File: config.mk
export PLATFORM = asap7
export DESIGN_NAME = load_store_unit
export DESIGN_NICKNAME = d
export VERILOG_FILES = /design/src/rtl/lsu_pkg.sv /design/src/rtl/lsu_lane_align.sv /design/src/rtl/load_store_unit.sv
export SDC_FILE = /design/constraint.sdc
export NUM_CORES = 1
export LEC_CHECK = 0
export ABC_AREA = 0
export BUFFER_PORTS_ARGS = -buffer_cell BUFx3_ASAP7_75t_R
export CORE_ASPECT_RATIO = 0.5
export CORE_UTILIZATION = 30
export CORNER = BC
export CTS_CLUSTER_SIZE = 40
export DETAILED_ROUTE_END_ITERATION = 8
export HOLD_SLACK_MARGIN = 5.0
export PLACE_DENSITY_LB_ADDON = 0.3
export RECOVER_POWER = 50
export SLEW_MARGIN = 10
export SYNTH_ARGS = -nofsm -noshare
export SYNTH_HDL_FRONTEND = slang
export SYNTH_HIERARCHICAL = 1
export SYNTH_MINIMUM_KEEP_SIZE = 0
export SYNTH_SLANG_ARGS = --single-unit
File: constraint.sdc
# times in ps, capacitances in fF
create_clock -name i_clk -period 480 [get_ports i_clk]
set_clock_uncertainty 20 [all_clocks]
set_input_delay 72 -clock i_clk [delete_from_list [all_inputs] [get_ports i_clk]]
set_output_delay 72 -clock i_clk [all_outputs]
set_load 0.5 [all_outputs]
File: src/rtl/lsu_pkg.sv
// Shared types and helpers for the load/store unit.
//   lsu_size_e  : access size encoding (3 is illegal and has no member)
//   lsu_state_e : control FSM states
//   lsu_strobe  : byte-lane mask of nb bytes starting at lane off
package lsu_pkg;

  typedef enum logic [1:0] {
    SZ_B = 2'd0,
    SZ_H = 2'd1,
    SZ_W = 2'd2
  } lsu_size_e;

  typedef enum logic [1:0] {
    IDLE  = 2'd0,
    BEAT0 = 2'd1,
    BEAT1 = 2'd2,
    RESP  = 2'd3
  } lsu_state_e;

  // Wide enough for the two-beat mask of the 128-bit bus (2*16 lanes).
  localparam int unsigned STRB_W = 32;

  function automatic logic [STRB_W-1:0] lsu_strobe(input logic [4:0] off,
                                                   input logic [3:0] nb);
    logic [STRB_W-1:0] ones;
    ones = (STRB_W'(1) << nb) - STRB_W'(1);
    return ones << off;
  endfunction

endpackage

File: src/rtl/lsu_lane_align.sv
// Combinational lane alignment for the load/store unit.
//   off_i      : byte offset of the access within one bus beat
//   size_i     : access size (lsu_size_e encoding)
//   unsigned_i : zero-extend load data instead of sign-extending
//   wdata_i    : right-aligned store data
//   rbuf_i     : two-beat read buffer (beat0 in the low half)
//   wvec_o     : two-beat store data vector, shifted into its lanes
//   strb_o     : two-beat store strobe vector
//   rdata_o    : extracted and extended load result
module lsu_lane_align
  import lsu_pkg::*;
#(
  parameter int unsigned DATA_WIDTH = 32,
  localparam int unsigned NB        = DATA_WIDTH / 8,
  localparam int unsigned OFF_W     = $clog2(NB)
) (
  input  logic [OFF_W-1:0]        off_i,
  input  logic [1:0]              size_i,
  input  logic                    unsigned_i,
  input  logic [31:0]             wdata_i,
  input  logic [2*DATA_WIDTH-1:0] rbuf_i,
  output logic [2*DATA_WIDTH-1:0] wvec_o,
  output logic [2*NB-1:0]         strb_o,
  output logic [31:0]             rdata_o
);

  logic [3:0]  nb;
  logic [31:0] rword;

  always_comb begin
    nb      = 4'd1 << size_i;
    wvec_o  = {{(2*DATA_WIDTH-32){1'b0}}, wdata_i} << {off_i, 3'b000};
    strb_o  = (2*NB)'(lsu_strobe(5'(off_i), nb));
    rword   = 32'(rbuf_i >> {off_i, 3'b000});
    case (lsu_size_e'(size_i))
      SZ_B:    rdata_o = {{24{rword[7]  & ~unsigned_i}}, rword[7:0]};
      SZ_H:    rdata_o = {{16{rword[15] & ~unsigned_i}}, rword[15:0]};
      default: rdata_o = rword;
    endcase
  end

endmodule

File: src/rtl/load_store_unit.sv
// RV32 load/store unit: one request at a time, split of lane-crossing
// accesses into two bus beats, load extension, one response per request.
//   i_req_*  / o_req_ready : request handshake from execute
//   o_rsp_*  / i_rsp_ready : response handshake (rdata, fault)
//   o_addr, o_data, o_wr_valid, i_wr_ready, o_byte_write_enable : write beat
//   i_data, i_rd_valid, o_rd_ready                            : read beat
module load_store_unit
  import lsu_pkg::*;
#(
  parameter int unsigned DATA_WIDTH       = 32,
  parameter bit          ALLOW_MISALIGNED = 1'b1
) (
  input  logic                    i_clk,
  input  logic                    i_rst_n,
  input  logic                    i_req_valid,
  output logic                    o_req_ready,
  input  logic                    i_req_store,
  input  logic [1:0]              i_req_size,
  input  logic                    i_req_unsigned,
  input  logic [31:0]             i_req_addr,
  input  logic [31:0]             i_req_wdata,
  output logic                    o_rsp_valid,
  input  logic                    i_rsp_ready,
  output logic [31:0]             o_rsp_rdata,
  output logic                    o_rsp_fault,
  output logic [31:0]             o_addr,
  output logic [DATA_WIDTH-1:0]   o_data,
  output logic                    o_wr_valid,
  input  logic                    i_wr_ready,
  output logic [DATA_WIDTH/8-1:0] o_byte_write_enable,
  input  logic [DATA_WIDTH-1:0]   i_data,
  input  logic                    i_rd_valid,
  output logic                    o_rd_ready
);

  localparam int unsigned NB    = DATA_WIDTH / 8;
  localparam int unsigned OFF_W = $clog2(NB);

  lsu_state_e              state_q, state_d;
  logic                    store_q, store_d;
  logic [1:0]              size_q, size_d;
  logic                    uns_q, uns_d;
  logic [31:0]             addr_q, addr_d;
  logic [31:0]             wdata_q, wdata_d;
  logic                    cross_q, cross_d;
  logic                    fault_q, fault_d;
  logic [2*DATA_WIDTH-1:0] rbuf_q, rbuf_d;

  logic [2*DATA_WIDTH-1:0] wvec;
  logic [2*NB-1:0]         strb;
  logic [31:0]             rdata;
  logic [31:0]             base;
  logic [3:0]              acc_nb;
  logic [4:0]              acc_end;
  logic                    acc_cross;
  logic                    hs;

  lsu_lane_align #(.DATA_WIDTH(DATA_WIDTH)) u_align (
    .off_i      (addr_q[OFF_W-1:0]),
    .size_i     (size_q),
    .unsigned_i (uns_q),
    .wdata_i    (wdata_q),
    .rbuf_i     (rbuf_q),
    .wvec_o     (wvec),
    .strb_o     (strb),
    .rdata_o    (rdata)
  );

  always_comb begin
    base      = {addr_q[31:OFF_W], {OFF_W{1'b0}}};
    acc_nb    = 4'd1 << i_req_size;
    acc_end   = 5'(i_req_addr[OFF_W-1:0]) + 5'(acc_nb);
    acc_cross = acc_end > 5'(NB);
  end

  always_comb begin
    state_d             = state_q;
    store_d             = store_q;
    size_d              = size_q;
    uns_d               = uns_q;
    addr_d              = addr_q;
    wdata_d             = wdata_q;
    cross_d             = cross_q;
    fault_d             = fault_q;
    rbuf_d              = rbuf_q;
    hs                  = 1'b0;
    o_req_ready         = 1'b0;
    o_rsp_valid         = 1'b0;
    o_rsp_rdata         = '0;
    o_rsp_fault         = 1'b0;
    o_addr              = '0;
    o_data              = '0;
    o_wr_valid          = 1'b0;
    o_byte_write_enable = '0;
    o_rd_ready          = 1'b0;

    case (state_q)
      IDLE: begin
        o_req_ready = 1'b1;
        if (i_req_valid) begin
          store_d = i_req_store;
          size_d  = i_req_size;
          uns_d   = i_req_unsigned;
          addr_d  = i_req_addr;
          wdata_d = i_req_wdata;
          cross_d = acc_cross;
          fault_d = (i_req_size == 2'd3) || (!ALLOW_MISALIGNED && acc_cross);
          state_d = ((i_req_size == 2'd3) || (!ALLOW_MISALIGNED && acc_cross))
                    ? RESP : BEAT0;
        end
      end
      BEAT0: begin
        o_addr = base;
        if (store_q) begin
          o_wr_valid          = 1'b1;
          o_data              = wvec[DATA_WIDTH-1:0];
          o_byte_write_enable = strb[NB-1:0];
          hs                  = i_wr_ready;
        end else begin
          o_rd_ready = 1'b1;
          hs         = i_rd_valid;
        end
        if (hs) begin
          if (!store_q) rbuf_d[DATA_WIDTH-1:0] = i_data;
          state_d = cross_q ? BEAT1 : RESP;
        end
      end
      BEAT1: begin
        o_addr = base + 32'(NB);
        if (store_q) begin
          o_wr_valid          = 1'b1;
          o_data              = wvec[2*DATA_WIDTH-1:DATA_WIDTH];
          o_byte_write_enable = strb[2*NB-1:NB];
          hs                  = i_wr_ready;
        end else begin
          o_rd_ready = 1'b1;
          hs         = i_rd_valid;
        end
        if (hs) begin
          if (!store_q) rbuf_d[2*DATA_WIDTH-1:DATA_WIDTH] = i_data;
          state_d = RESP;
        end
      end
      default: begin
        o_rsp_valid = 1'b1;
        o_rsp_fault = fault_q;
        o_rsp_rdata = (store_q || fault_q) ? '0 : rdata;
        if (i_rsp_ready) state_d = IDLE;
      end
    endcase
  end

  always_ff @(posedge i_clk or negedge i_rst_n) begin
    if (!i_rst_n) begin
      state_q <= IDLE;
      store_q <= 1'b0;
      size_q  <= '0;
      uns_q   <= 1'b0;
      addr_q  <= '0;
      wdata_q <= '0;
      cross_q <= 1'b0;
      fault_q <= 1'b0;
      rbuf_q  <= '0;
    end else begin
      state_q <= state_d;
      store_q <= store_d;
      size_q  <= size_d;
      uns_q   <= uns_d;
      addr_q  <= addr_d;
      wdata_q <= wdata_d;
      cross_q <= cross_d;
      fault_q <= fault_d;
      rbuf_q  <= rbuf_d;
    end
  end

endmodule

==> metrics.md, run 1 <==
| Metric | Value |
|---|---|
| Status | completed |
| GRT Overall Usage | 8.10% |
| CP Capture Type | output port |
| Clk network pwr share | 16.7% |
| Clock latency on the worst-skew pair | 59 ps |
| Reg2reg start | state_q[1] |
| Hold Crit Endpoint | addr_q[2] |
| Max layer used | M5 |
| CP max stage cell | NOR2x1 |
| Power Internal | 2.12 mW |
| Area delta synth->final | 21.5% |
| Final wirelength | 3980 um |
| Relative slew margins | 17.6% |
| DRC viols | 0 |
| Worst Slack Setup Final | 35.3 ps |
| Reg clk slew, reported paths | 10 ps |
| Cells after Synth | 1206 |
| Synth Area per Inst | 0.121 sq um |
| Total CTS buffers | 17 |
| Total negative slack | 0 ps |
| Routed wl M4 | 240 um |
| Seq pwr share | 24.1% |
| Clk sinks | 128 |
| Util after Layout | 37.0% |
| RSZ-0062 raised after global routing | false |
| Cell Area, Synth | 146 sq um |
| Layout cell share with drive strength beyond 1 | 37.9% |
| First-pass GRT wire length | 5870 um |
| Switching share of total power | 40.5% |
| Clock tree buffer depth | 2 |
| Worst Hold Depth | 2 |
| Fmax | 2250 MHz |
| Static Leakage | 99.1 nW |
| R2R Setup Slk | 94 ps |
| Number of nets in the layout | 1621 |
| DRT Pass-1 Iters | 3 |
| CTS H-Tree Depth | 4 |
| Pins Over Slew Limit | 0 |
| Req. time, crit path | 388 ps |
| CP max stage delay | 66 ps |
| DR WL M3 | 1870 um |
| IO Pins | 211 |
| Pin count of the biggest net entering global routing | 88 |
| CP Max Fanout | 87 |
| Vias in the first global route | 10500 |
| Fin crit share | 92.7% |
| Average wire per standard cell | 2.39 um |
| Gr ovfl total | 0 |
| GPL Wtd Cong | 0.587 |
| Hold Crit Start | i_req_addr[2] |
| Max_cap viols | 0 |
| Worst setup SP type | flop |
| Tightest Pin Transition | 264 ps |
| Vias | 11800 |
| Iter 0 DRT Violations | 200 |
| Final Cell Area | 177 sq um |
| Die Height | 17.6 um |
| Die X | 33.2 um |
| Ordered cell list for the critical path | INVx2, BUFx3, NOR2x1, AND2x2, AOI22x1, NOR2x1, BUFx3 |
| Power per cell area | 20100 nW/um^2 |
| Initial Utilization | 30.4% |
| Row count | 57 |
| FF-to-FF path depth | 5 |
| Setup CP Type | reg -> out |
| ANT cells | 0 |
| Post-route antenna net violation count | 0 |
| Area of placed instances | 167 sq um |
| Dpl ws | 121 ps |
| CTS resizes | 0 |
| Die ar. | 583 sq um |
| CTS tree | built |
| Min cycle time layout | 445 ps |
| Maximum VDD drop | 6.26 mV |
| Via density | 7.08 |
| Data arrival, critical path | 353 ps |
| Core area | 479 sq um |
| Switching pwr | 1.44 mW |
| # port buffers | 208 |
| Combinational fraction of design power | 59.2% |
| Final setup vio count | 0 |
| M2 WL | 1600 um |
| Reg2Reg Capture Point | wdata_q[21] |
| Hold Fails Final Rpt | 0 |
| HPWL after DPL | 2940 um |
| Root Buffer | BUFx8 |
| Filler instances | 2477 |
| HP Class | in -> reg |
| Yosys Warn Count | 33 |
## layout by cell type (no fill, tap or decap), types with 14 or more instances in the layout
master / n
AND2x2: 175
AO32x1: 15
OR2x2: 24
AND3x1: 22
AOI21x1: 14
OR3x1: 32
AOI211x1: 15
OA211x2: 27
NOR2x1: 123
OA21x2: 28
BUFx2: 51
AO21x1: 189
INVx1: 138
AOI22x1: 38
TIEHIx1: 128
BUFx16f: 16
BUFx3: 213
AO22x1: 19
DFFASRHQNx1: 128
NAND2x1: 38
## final cells by class
| cell class | instances | area, sq um | share of cell area, % |
|---|---|---|---|
| Multi-Input combinational cell | 823 | 82.2 | 46.4 |
| Sequential cell | 128 | 48.5 | 27.4 |
| Timing Repair Buffer | 265 | 22.6 | 12.8 |
| Clock buffer | 24 | 6.50 | 3.68 |
| Inverter | 142 | 6.27 | 3.54 |
| Tie cell | 138 | 6.04 | 3.41 |
| Tap cell | 143 | 4.17 | 2.36 |
| Clock inverter | 7 | 0.583 | 0.330 |
## what timing repair did
action | 4_1_cts | 5_1_grt
setup buffers | 0 | 0
endpoints found under the hold margin | 57 | 1
hold buffers | 41 | 1
## power groups by stage
stage	Clock (mW)	Combinational (mW)	Sequential, mW
6_report	0.593	2.11	0.859
2_1_floorplan	0	1.77	0.821
3_3_place_gp	0	2.09	0.862
3_5_place_dp	0	2.09	0.862
5_1_grt	0.615	2.20	0.872
4_1_cts	0.600	2.10	0.858
## through the flow
step,total power [mW],instances,hold WS (ps)
floorplan,2.59,1341,19.3
global placement,2.95,1597,21.2
detailed placement,2.95,1597,21.2
CTS,3.56,1669,5.12
global route,3.69,1670,5.40
finish,3.56,1670,7.26
## flip-flops by register name, indices dropped and copies added (netlist names)
signal and count:
rbuf_q 56, state_q 2, wdata_q 32, size_q 2, cross_q 1, store_q 1
addr_q 32, fault_q 1, uns_q 1
## worst max-delay path, delay by kind of cell, from the launching register on
| kind | cells | cell delay, ps |
|---|---|---|
| AOI/OAI and AO/OA | 1 | 11 |
| buffers and inverters | 3 | 94 |
| and+or+nand+nor | 3 | 110 |
| DFF | 1 | 42 |
## routing by layer
layer	up-vias	track usage (%)
M1	4480	-
M2	6487	18.6
M3	623	16.0
M4	237	1.85
M5	0	3.25
M6	0	0
M7	-	0
## worst max path at each step
stage | from | endpoint | slack [ps] | depth (start not counted)
finish | addr_q[0] | o_data[0] | 35 | 7
global route | state_q[0] | o_byte_write_enable[2] | 37 | 6
CTS | addr_q[1] | o_rsp_rdata[24] | 58 | 8
detailed placement | addr_q[1] | o_rsp_rdata[24] | 121 | 8
global placement | addr_q[1] | o_rsp_rdata[22] | 125 | 8
floorplan | addr_q[20] | o_addr[24] | 177 | 6
Power figures use the tool's default switching activity.
==> run 2: changes to the inputs <==
Settings changed: ABC_AREA 0 to 1, HOLD_SLACK_MARGIN 5.0 to 10.0.
==> metrics.md, run 2 <==
| Metric | Value |
|---|---|
| DR WL M3 | 1960 um (was 1870 um) |
| ANT cells | 0 (unchanged) |
| Final wirelength | 4090 um (was 3980 um) |
| Flip-flop count of the largest register after layout | 56 (unchanged) |
| Dpl ws | 107 ps (was 121 ps) |
| Via density | 6.92 (was 7.08) |
| First-pass GRT wire length | 6010 um (was 5870 um) |
| Layout cell share with drive strength beyond 1 | 30.9% (was 37.9%) |
| Total negative slack | 0 ps (unchanged) |
| Post-route antenna net violation count | 0 (unchanged) |
| Hold Fails Final Rpt | 0 (unchanged) |
| CTS H-Tree Depth | 4 (unchanged) |
| Cell Area, Synth | 143 sq um (was 146 sq um) |
| Routed wl M4 | 281 um (was 240 um) |
| Static Leakage | 95.5 nW (was 99.1 nW) |
| HPWL after DPL | 2960 um (was 2940 um) |
| Pins Over Slew Limit | 31 (was 0) |
| Core area | 466 sq um (was 479 sq um) |
| Post-CTS Setup Repair Bufs | 0 (unchanged) |
| M2 WL | 1640 um (was 1600 um) |
| Placed Cells | 1619 (was 1597) |
| Vias | 12000 (was 11800) |
| Fmax | 2230 MHz (was 2250 MHz) |
| Reg clk slew, reported paths | 10 ps (about the same) |
| Average wire per standard cell | 2.36 um (was 2.39 um) |
| Final Cell Area | 178 sq um (was 177 sq um) |
| Initial Utilization | 30.7% (was 30.4%) |
| Switching pwr | 1.52 mW (was 1.44 mW) |
| Root Buffer | BUFx8 (unchanged) |
| Die ar. | 574 sq um (was 583 sq um) |
| Tightest Pin Transition | 334 ps (was 264 ps) |
| Combinational fraction of design power | 59.4% (was 59.2%) |
| Iter 0 DRT Violations | 251 (was 200) |
| Req. time, crit path | 388 ps (about the same) |
| Worst setup SP type | flop (unchanged) |
| Clock tree buffer depth | 2 (unchanged) |
| CP Capture Type | output port (unchanged) |
| Power Internal | 2.00 mW (was 2.12 mW) |
| Total CTS buffers | 17 (unchanged) |
| Clock latency on the worst-skew pair | 59 ps (about the same) |
| Number of nets in the layout | 1683 (was 1621) |
| Row count | 56 (was 57) |
| Seq pwr share | 23.9% (was 24.1%) |
| CTS tree | built (unchanged) |
| HP Class | in -> reg (unchanged) |
| Design Power | 3.52 mW (was 3.56 mW) |
| Failing checks | max-slew violations |
| DRT Pass-1 Iters | 4 (was 3) |
| Clk network pwr share | 16.8% (was 16.7%) |
| Die Height | 17.4 um (was 17.6 um) |
| Yosys Warn Count | 33 (unchanged) |
| GRT Overall Usage | 8.46% (was 8.10%) |
| Die X | 32.9 um (was 33.2 um) |
| Data arrival, critical path | 357 ps (was 353 ps) |
| Gr ovfl total | 0 (unchanged) |
| Setup CP Type | reg -> out (unchanged) |
| RSZ-0062 raised after global routing | false (unchanged) |
| Synth Area per Inst | 0.117 sq um (was 0.121 sq um) |
| Biggest regs | rbuf_q (56), addr_q (32), wdata_q (32) (unchanged) |
| Non-Filler Instances | 1731 (was 1670) |
| Most common cell after layout, fill and taps aside | BUFx3 (unchanged) |
| # port buffers | 208 (unchanged) |
| Final hold slack | 13.7 ps (was 7.26 ps) |
| IO Pins | 211 (unchanged) |
| Cells after Synth | 1222 (was 1206) |
| Relative slew margins | -4.42% (was 17.6%) |
| CTS resizes | 0 (unchanged) |
| Top reg by flops | rbuf_q (unchanged) |
| Area delta synth->final | 24.3% (was 21.5%) |
| Fin crit share | 93.6% (was 92.7%) |
| CP Max Fanout | 66 (was 87) |
| Power per cell area | 19800 nW/um^2 (was 20100 nW/um^2) |
| Worst Slack Setup Final | 30.6 ps (was 35.3 ps) |
| Clk sinks | 128 (unchanged) |
| Vias in the first global route | 10600 (was 10500) |
| Maximum VDD drop | 6.06 mV (was 6.26 mV) |
| Min cycle time layout | 449 ps (was 445 ps) |
| Area of placed instances | 165 sq um (was 167 sq um) |
| Final setup vio count | 0 (unchanged) |
| Util after Layout | 38.2% (was 37.0%) |
| Switching share of total power | 43.1% (was 40.5%) |
| Max layer used | M5 (unchanged) |
| Max_cap viols | 0 (unchanged) |
| Pin count of the biggest net entering global routing | 88 (unchanged) |
| Status | complete, but fails checks (was completed) |
| GPL Wtd Cong | 0.569 (was 0.587) |
| Commonest non-fill, non-tap cells in the layout | BUFx3 (217), AO21x1 (191), NOR2x1 (160) (was BUFx3 (213), AO21x1 (189), AND2x2 (175)) |
| Filler instances | 2440 (was 2477) |
| DRC viols | 0 (unchanged) |
==> run 2: routing by layer <==
| layer | vias to the layer above | GRT usage, % |
|---|---|---|
| M4 | 227 | 1.88 |
| M1 | 4535 | - |
| M6 | 0 | 0 |
| M7 | - | 0 |
| M5 | 0 | 2.99 |
| M2 | 6566 | 19.7 |
| M3 | 648 | 16.7 |
==> run 2: worst paths after layout <==
check	depth (start not counted)	from	slack, ps	to
setup / recovery	10	addr_q[0]	31	o_data[31]
hold reg to reg	2	cross_q	27	state_q[0]
setup reg to reg	4	state_q[0]	95	wdata_q[27]
max in group asynchronous	3	i_rst_n	242	rbuf_q[9]
hold / removal	3	i_data[30]	14	rbuf_q[30]
min in group asynchronous	2	i_rst_n	28	addr_q[12]
==> run 2: area by class of cell <==
cell class	count	area, sq um	area share [%]
Clock buffer	22	6.14	3.45
Sequential cell	128	48.5	27.3
Tap cell	141	4.11	2.31
Timing Repair Buffer	304	25.5	14.3
Multi-Input combinational cell	830	79.6	44.8
Clock inverter	10	0.889	0.500
Inverter	158	7.07	3.98
Tie cell	138	6.04	3.39
==> run 2: power groups by stage <==
stage	logic (mW)	clock network, mW	registers (mW)
3_5_place_dp	2.06	0	0.847
4_1_cts	2.08	0.593	0.842
5_1_grt	2.18	0.609	0.853
2_1_floorplan	1.72	0	0.815
6_report	2.09	0.591	0.841
3_3_place_gp	2.06	0	0.847
==> run 2: worst max-delay path, cell delays in order, from the launching register on <==
cell         delay [ps]
DFFASRHQNx1          44
INVx1                12
BUFx6f               24
INVx2                40
BUFx3                40
AO21x1               27
AND2x2               16
AO21x1               15
AO22x1               18
AND2x2               16
BUFx3                14
==> run 2: what timing repair did <==
item | CTS | global route
hold buffers | 76 | 4
hold endpoints to repair | 78 | 4
setup endpoints to repair | 0 | 0
==> run 3: changes to the inputs <==
Settings changed: CORE_ASPECT_RATIO 0.5 to 1.25.
Clock period 480 ps to 545 ps, I/O delays scaled along.
==> metrics.md, run 3 (same netlist as run 2, synthesis figures left out) <==
| Metric | Value |
|---|---|
| Clk network pwr share | 16.8% (about the same) |
| Root Buffer | BUFx8 (unchanged) |
| Pins Over Slew Limit | 103 (was 31) |
| GRT Overall Usage | 8.50% (was 8.46%) |
| Final wirelength | 4020 um (was 4090 um) |
| CTS H-Tree Depth | 4 (unchanged) |
| Setup CP Type | reg -> out (unchanged) |
| Util after Layout | 37.2% (was 38.2%) |
| First-pass GRT wire length | 6010 um (unchanged) |
| Post-route antenna net violation count | 0 (unchanged) |
| Row count | 90 (was 56) |
| Post-CTS Setup Repair Bufs | 0 (unchanged) |
| R2R Setup Slk | 153 ps (was 95 ps) |
| FF-to-FF path depth | 3 (was 4) |
| CP max stage delay | 81 ps (was 44 ps) |
| Most common cell after layout, fill and taps aside | BUFx3 (unchanged) |
| Iter 0 DRT Violations | 189 (was 251) |
| Fin crit share | 94.9% |
| Pin count of the biggest net entering global routing | 103 (was 88) |
| Min cycle time layout | 517 ps |
| Relative slew margins | -25.9% (was -4.42%) |
| Req. time, crit path | 443 ps (was 388 ps) |
| Worst Slack Setup Final | 27.7 ps (was 30.6 ps) |
| Fmax | 1930 MHz |
| Total negative slack | 0 ps (unchanged) |
| Worst setup SP type | flop (unchanged) |
| Power Internal | 1.75 mW (was 2.00 mW) |
| Gr ovfl total | 0 (unchanged) |
| Reg2Reg Capture Point | wdata_q[25] (was wdata_q[27]) |
| Failing checks | max-capacitance violations, max-slew violations (was max-slew violations) |
| Top reg by flops | rbuf_q (unchanged) |
| ANT cells | 0 (unchanged) |
| Combinational fraction of design power | 59.2% (was 59.4%) |
| Clk sinks | 128 (unchanged) |
| Vias in the first global route | 10500 (was 10600) |
| Area of placed instances | 166 sq um (was 165 sq um) |
| Final Cell Area | 176 sq um (was 178 sq um) |
| Clock latency on the worst-skew pair | 62 ps (was 59 ps) |
| IO Pins | 211 (unchanged) |
| Clock tree buffer depth | 2 (unchanged) |
| Flip-flop count of the largest register after layout | 56 (unchanged) |
| Switching share of total power | 43.4% (was 43.1%) |
| Critical path origin | addr_q[1] (was addr_q[0]) |
| GPL Wtd Cong | 0.558 (was 0.569) |
| Seq pwr share | 23.9% (about the same) |
| Worst path depth | 8 (was 10) |
| Ordered cell list for the critical path | INVx2, INVx2, NOR2x1, AO22x1, OAI21x1, NAND2x1, AND3x1, BUFx3 (was INVx1, BUFx6f, INVx2, BUFx3, AO21x1, AND2x2, AO21x1, AO22x1, AND2x2, BUFx3) |
| CP most frequent cell | INVx2 |
| Design Power | 3.08 mW (was 3.52 mW) |
| Total CTS buffers | 17 (unchanged) |
| Data arrival, critical path | 416 ps (was 357 ps) |
| HPWL after DPL | 2990 um (was 2960 um) |
| Max_cap viols | 1 (was 0) |
| Status | complete, but fails checks (unchanged) |
| Biggest regs | rbuf_q (56), addr_q (32), wdata_q (32) (unchanged) |
| DRT Pass-1 Iters | 3 (was 4) |
| Vias | 11500 (was 12000) |
| Dpl ws | 95.8 ps (was 107 ps) |
| Maximum VDD drop | 5.22 mV (was 6.06 mV) |
| Reg clk slew, reported paths | 10 ps (about the same) |
| CTS resizes | 0 (unchanged) |
| Hold Fails Final Rpt | 0 (unchanged) |
| Number of nets in the layout | 1633 (was 1683) |
| Reg2reg start | state_q[1] (was state_q[0]) |
| Via density | 6.66 (was 6.92) |
| Hold_buf cts | 17 (was 76) |
| Core area | 474 sq um (was 466 sq um) |
| Final setup vio count | 0 (unchanged) |
| # port buffers | 208 (unchanged) |
| CTS tree | built (unchanged) |
| Area delta synth->final | 23.2% (was 24.3%) |
| Hold Crit Start | i_req_addr[1] (was i_data[30]) |
| Power per cell area | 17500 nW/um^2 (was 19800 nW/um^2) |
| Die Height | 26.4 um (was 17.4 um) |
| Commonest non-fill, non-tap cells in the layout | BUFx3 (215), AO21x1 (191), NOR2x1 (160) (was BUFx3 (217), AO21x1 (191), NOR2x1 (160)) |
| Buf/Inv on CP | 3 (was 5) |
| HP Class | in -> reg (unchanged) |
| Die ar. | 569 sq um (was 574 sq um) |
| Static Leakage | 93.1 nW (was 95.5 nW) |
| CP max stage cell | NOR2x1 (was DFFASRHQNx1) |
| Layout cell share with drive strength beyond 1 | 28.7% (was 30.9%) |
| Filler instances | 2413 (was 2440) |
| CP Capture Type | output port (unchanged) |
| Average wire per standard cell | 2.34 um (was 2.36 um) |
| Tightest Pin Transition | 403 ps (was 334 ps) |
| Die X | 21.5 um (was 32.9 um) |
| Switching pwr | 1.34 mW (was 1.52 mW) |
| DRC viols | 0 (unchanged) |
| Termination of the worst setup path | o_rsp_rdata[25] (was o_data[31]) |
| RSZ-0062 raised after global routing | false (unchanged) |
| Initial Utilization | 30.2% (was 30.7%) |
| CP Max Fanout | 34 (was 66) |
| CP delay by family, top | buffers and inverters (unchanged) |
## run 3: cell types whose count changed in the layout (fill, tap and decap cells not counted), sizes merged
cell     before  now
BUF         326  272
CKINVDC       0    5
INV         168  167
## run 3: cell type report
type / instances / area (sq um) / share of cell area (%)
timing repair buffer: 254 / 21.7 / 12.3
sequential: 128 / 48.5 / 27.5
tie: 138 / 6.04 / 3.42
clock inverter: 14 / 2.52 / 1.43
clock buffer: 18 / 5.54 / 3.14
multi-input combinational: 830 / 79.6 / 45.2
tap: 180 / 5.25 / 2.98
inverter: 158 / 7.10 / 4.03
## run 3: worst min path at each step
stage | endpoint | cells after the start | slack [ps]
6_report | addr_q[1] | 2 | 14
3_3_place_gp | rbuf_q[52] | 2 | 27
4_1_cts | store_q | 2 | 11
3_5_place_dp | rbuf_q[4] | 2 | 27
2_1_floorplan | rbuf_q[54] | 2 | 26
5_1_grt | addr_q[1] | 2 | 10
## run 3: power groups by stage
stage / combinational (mW) / clock (mW) / sequential (mW)
6_report: 1.83 / 0.519 / 0.737
3_3_place_gp: 1.80 / 0 / 0.745
4_1_cts: 1.82 / 0.525 / 0.739
3_5_place_dp: 1.81 / 0 / 0.745
2_1_floorplan: 1.52 / 0 / 0.718
5_1_grt: 1.92 / 0.539 / 0.749
## run 3: per-stage QoR
step	hold slack [ps]	std cells
after floorplan	26.1	1357
after global placement	27.5	1652
after global routing	10.2	1720
final	13.8	1720
after CTS	10.5	1701
after detailed placement	27.3	1652
## run 3: layer usage
layer,global-route usage [%],vias to the layer above,routed length [um]
M3,16.4,652,1900
M6,0,0,0
M5,2.34,0,115
M4,3.42,110,414
M1,-,4434,-
M2,19.5,6266,1590
M7,0,-,0
## run 3: worst reg2reg max path, stage delays in order (launching register included)
cell and delay (ps):
DFFASRHQNx1 93, AND3x2 145, NOR2x1 100, AO21x1 22
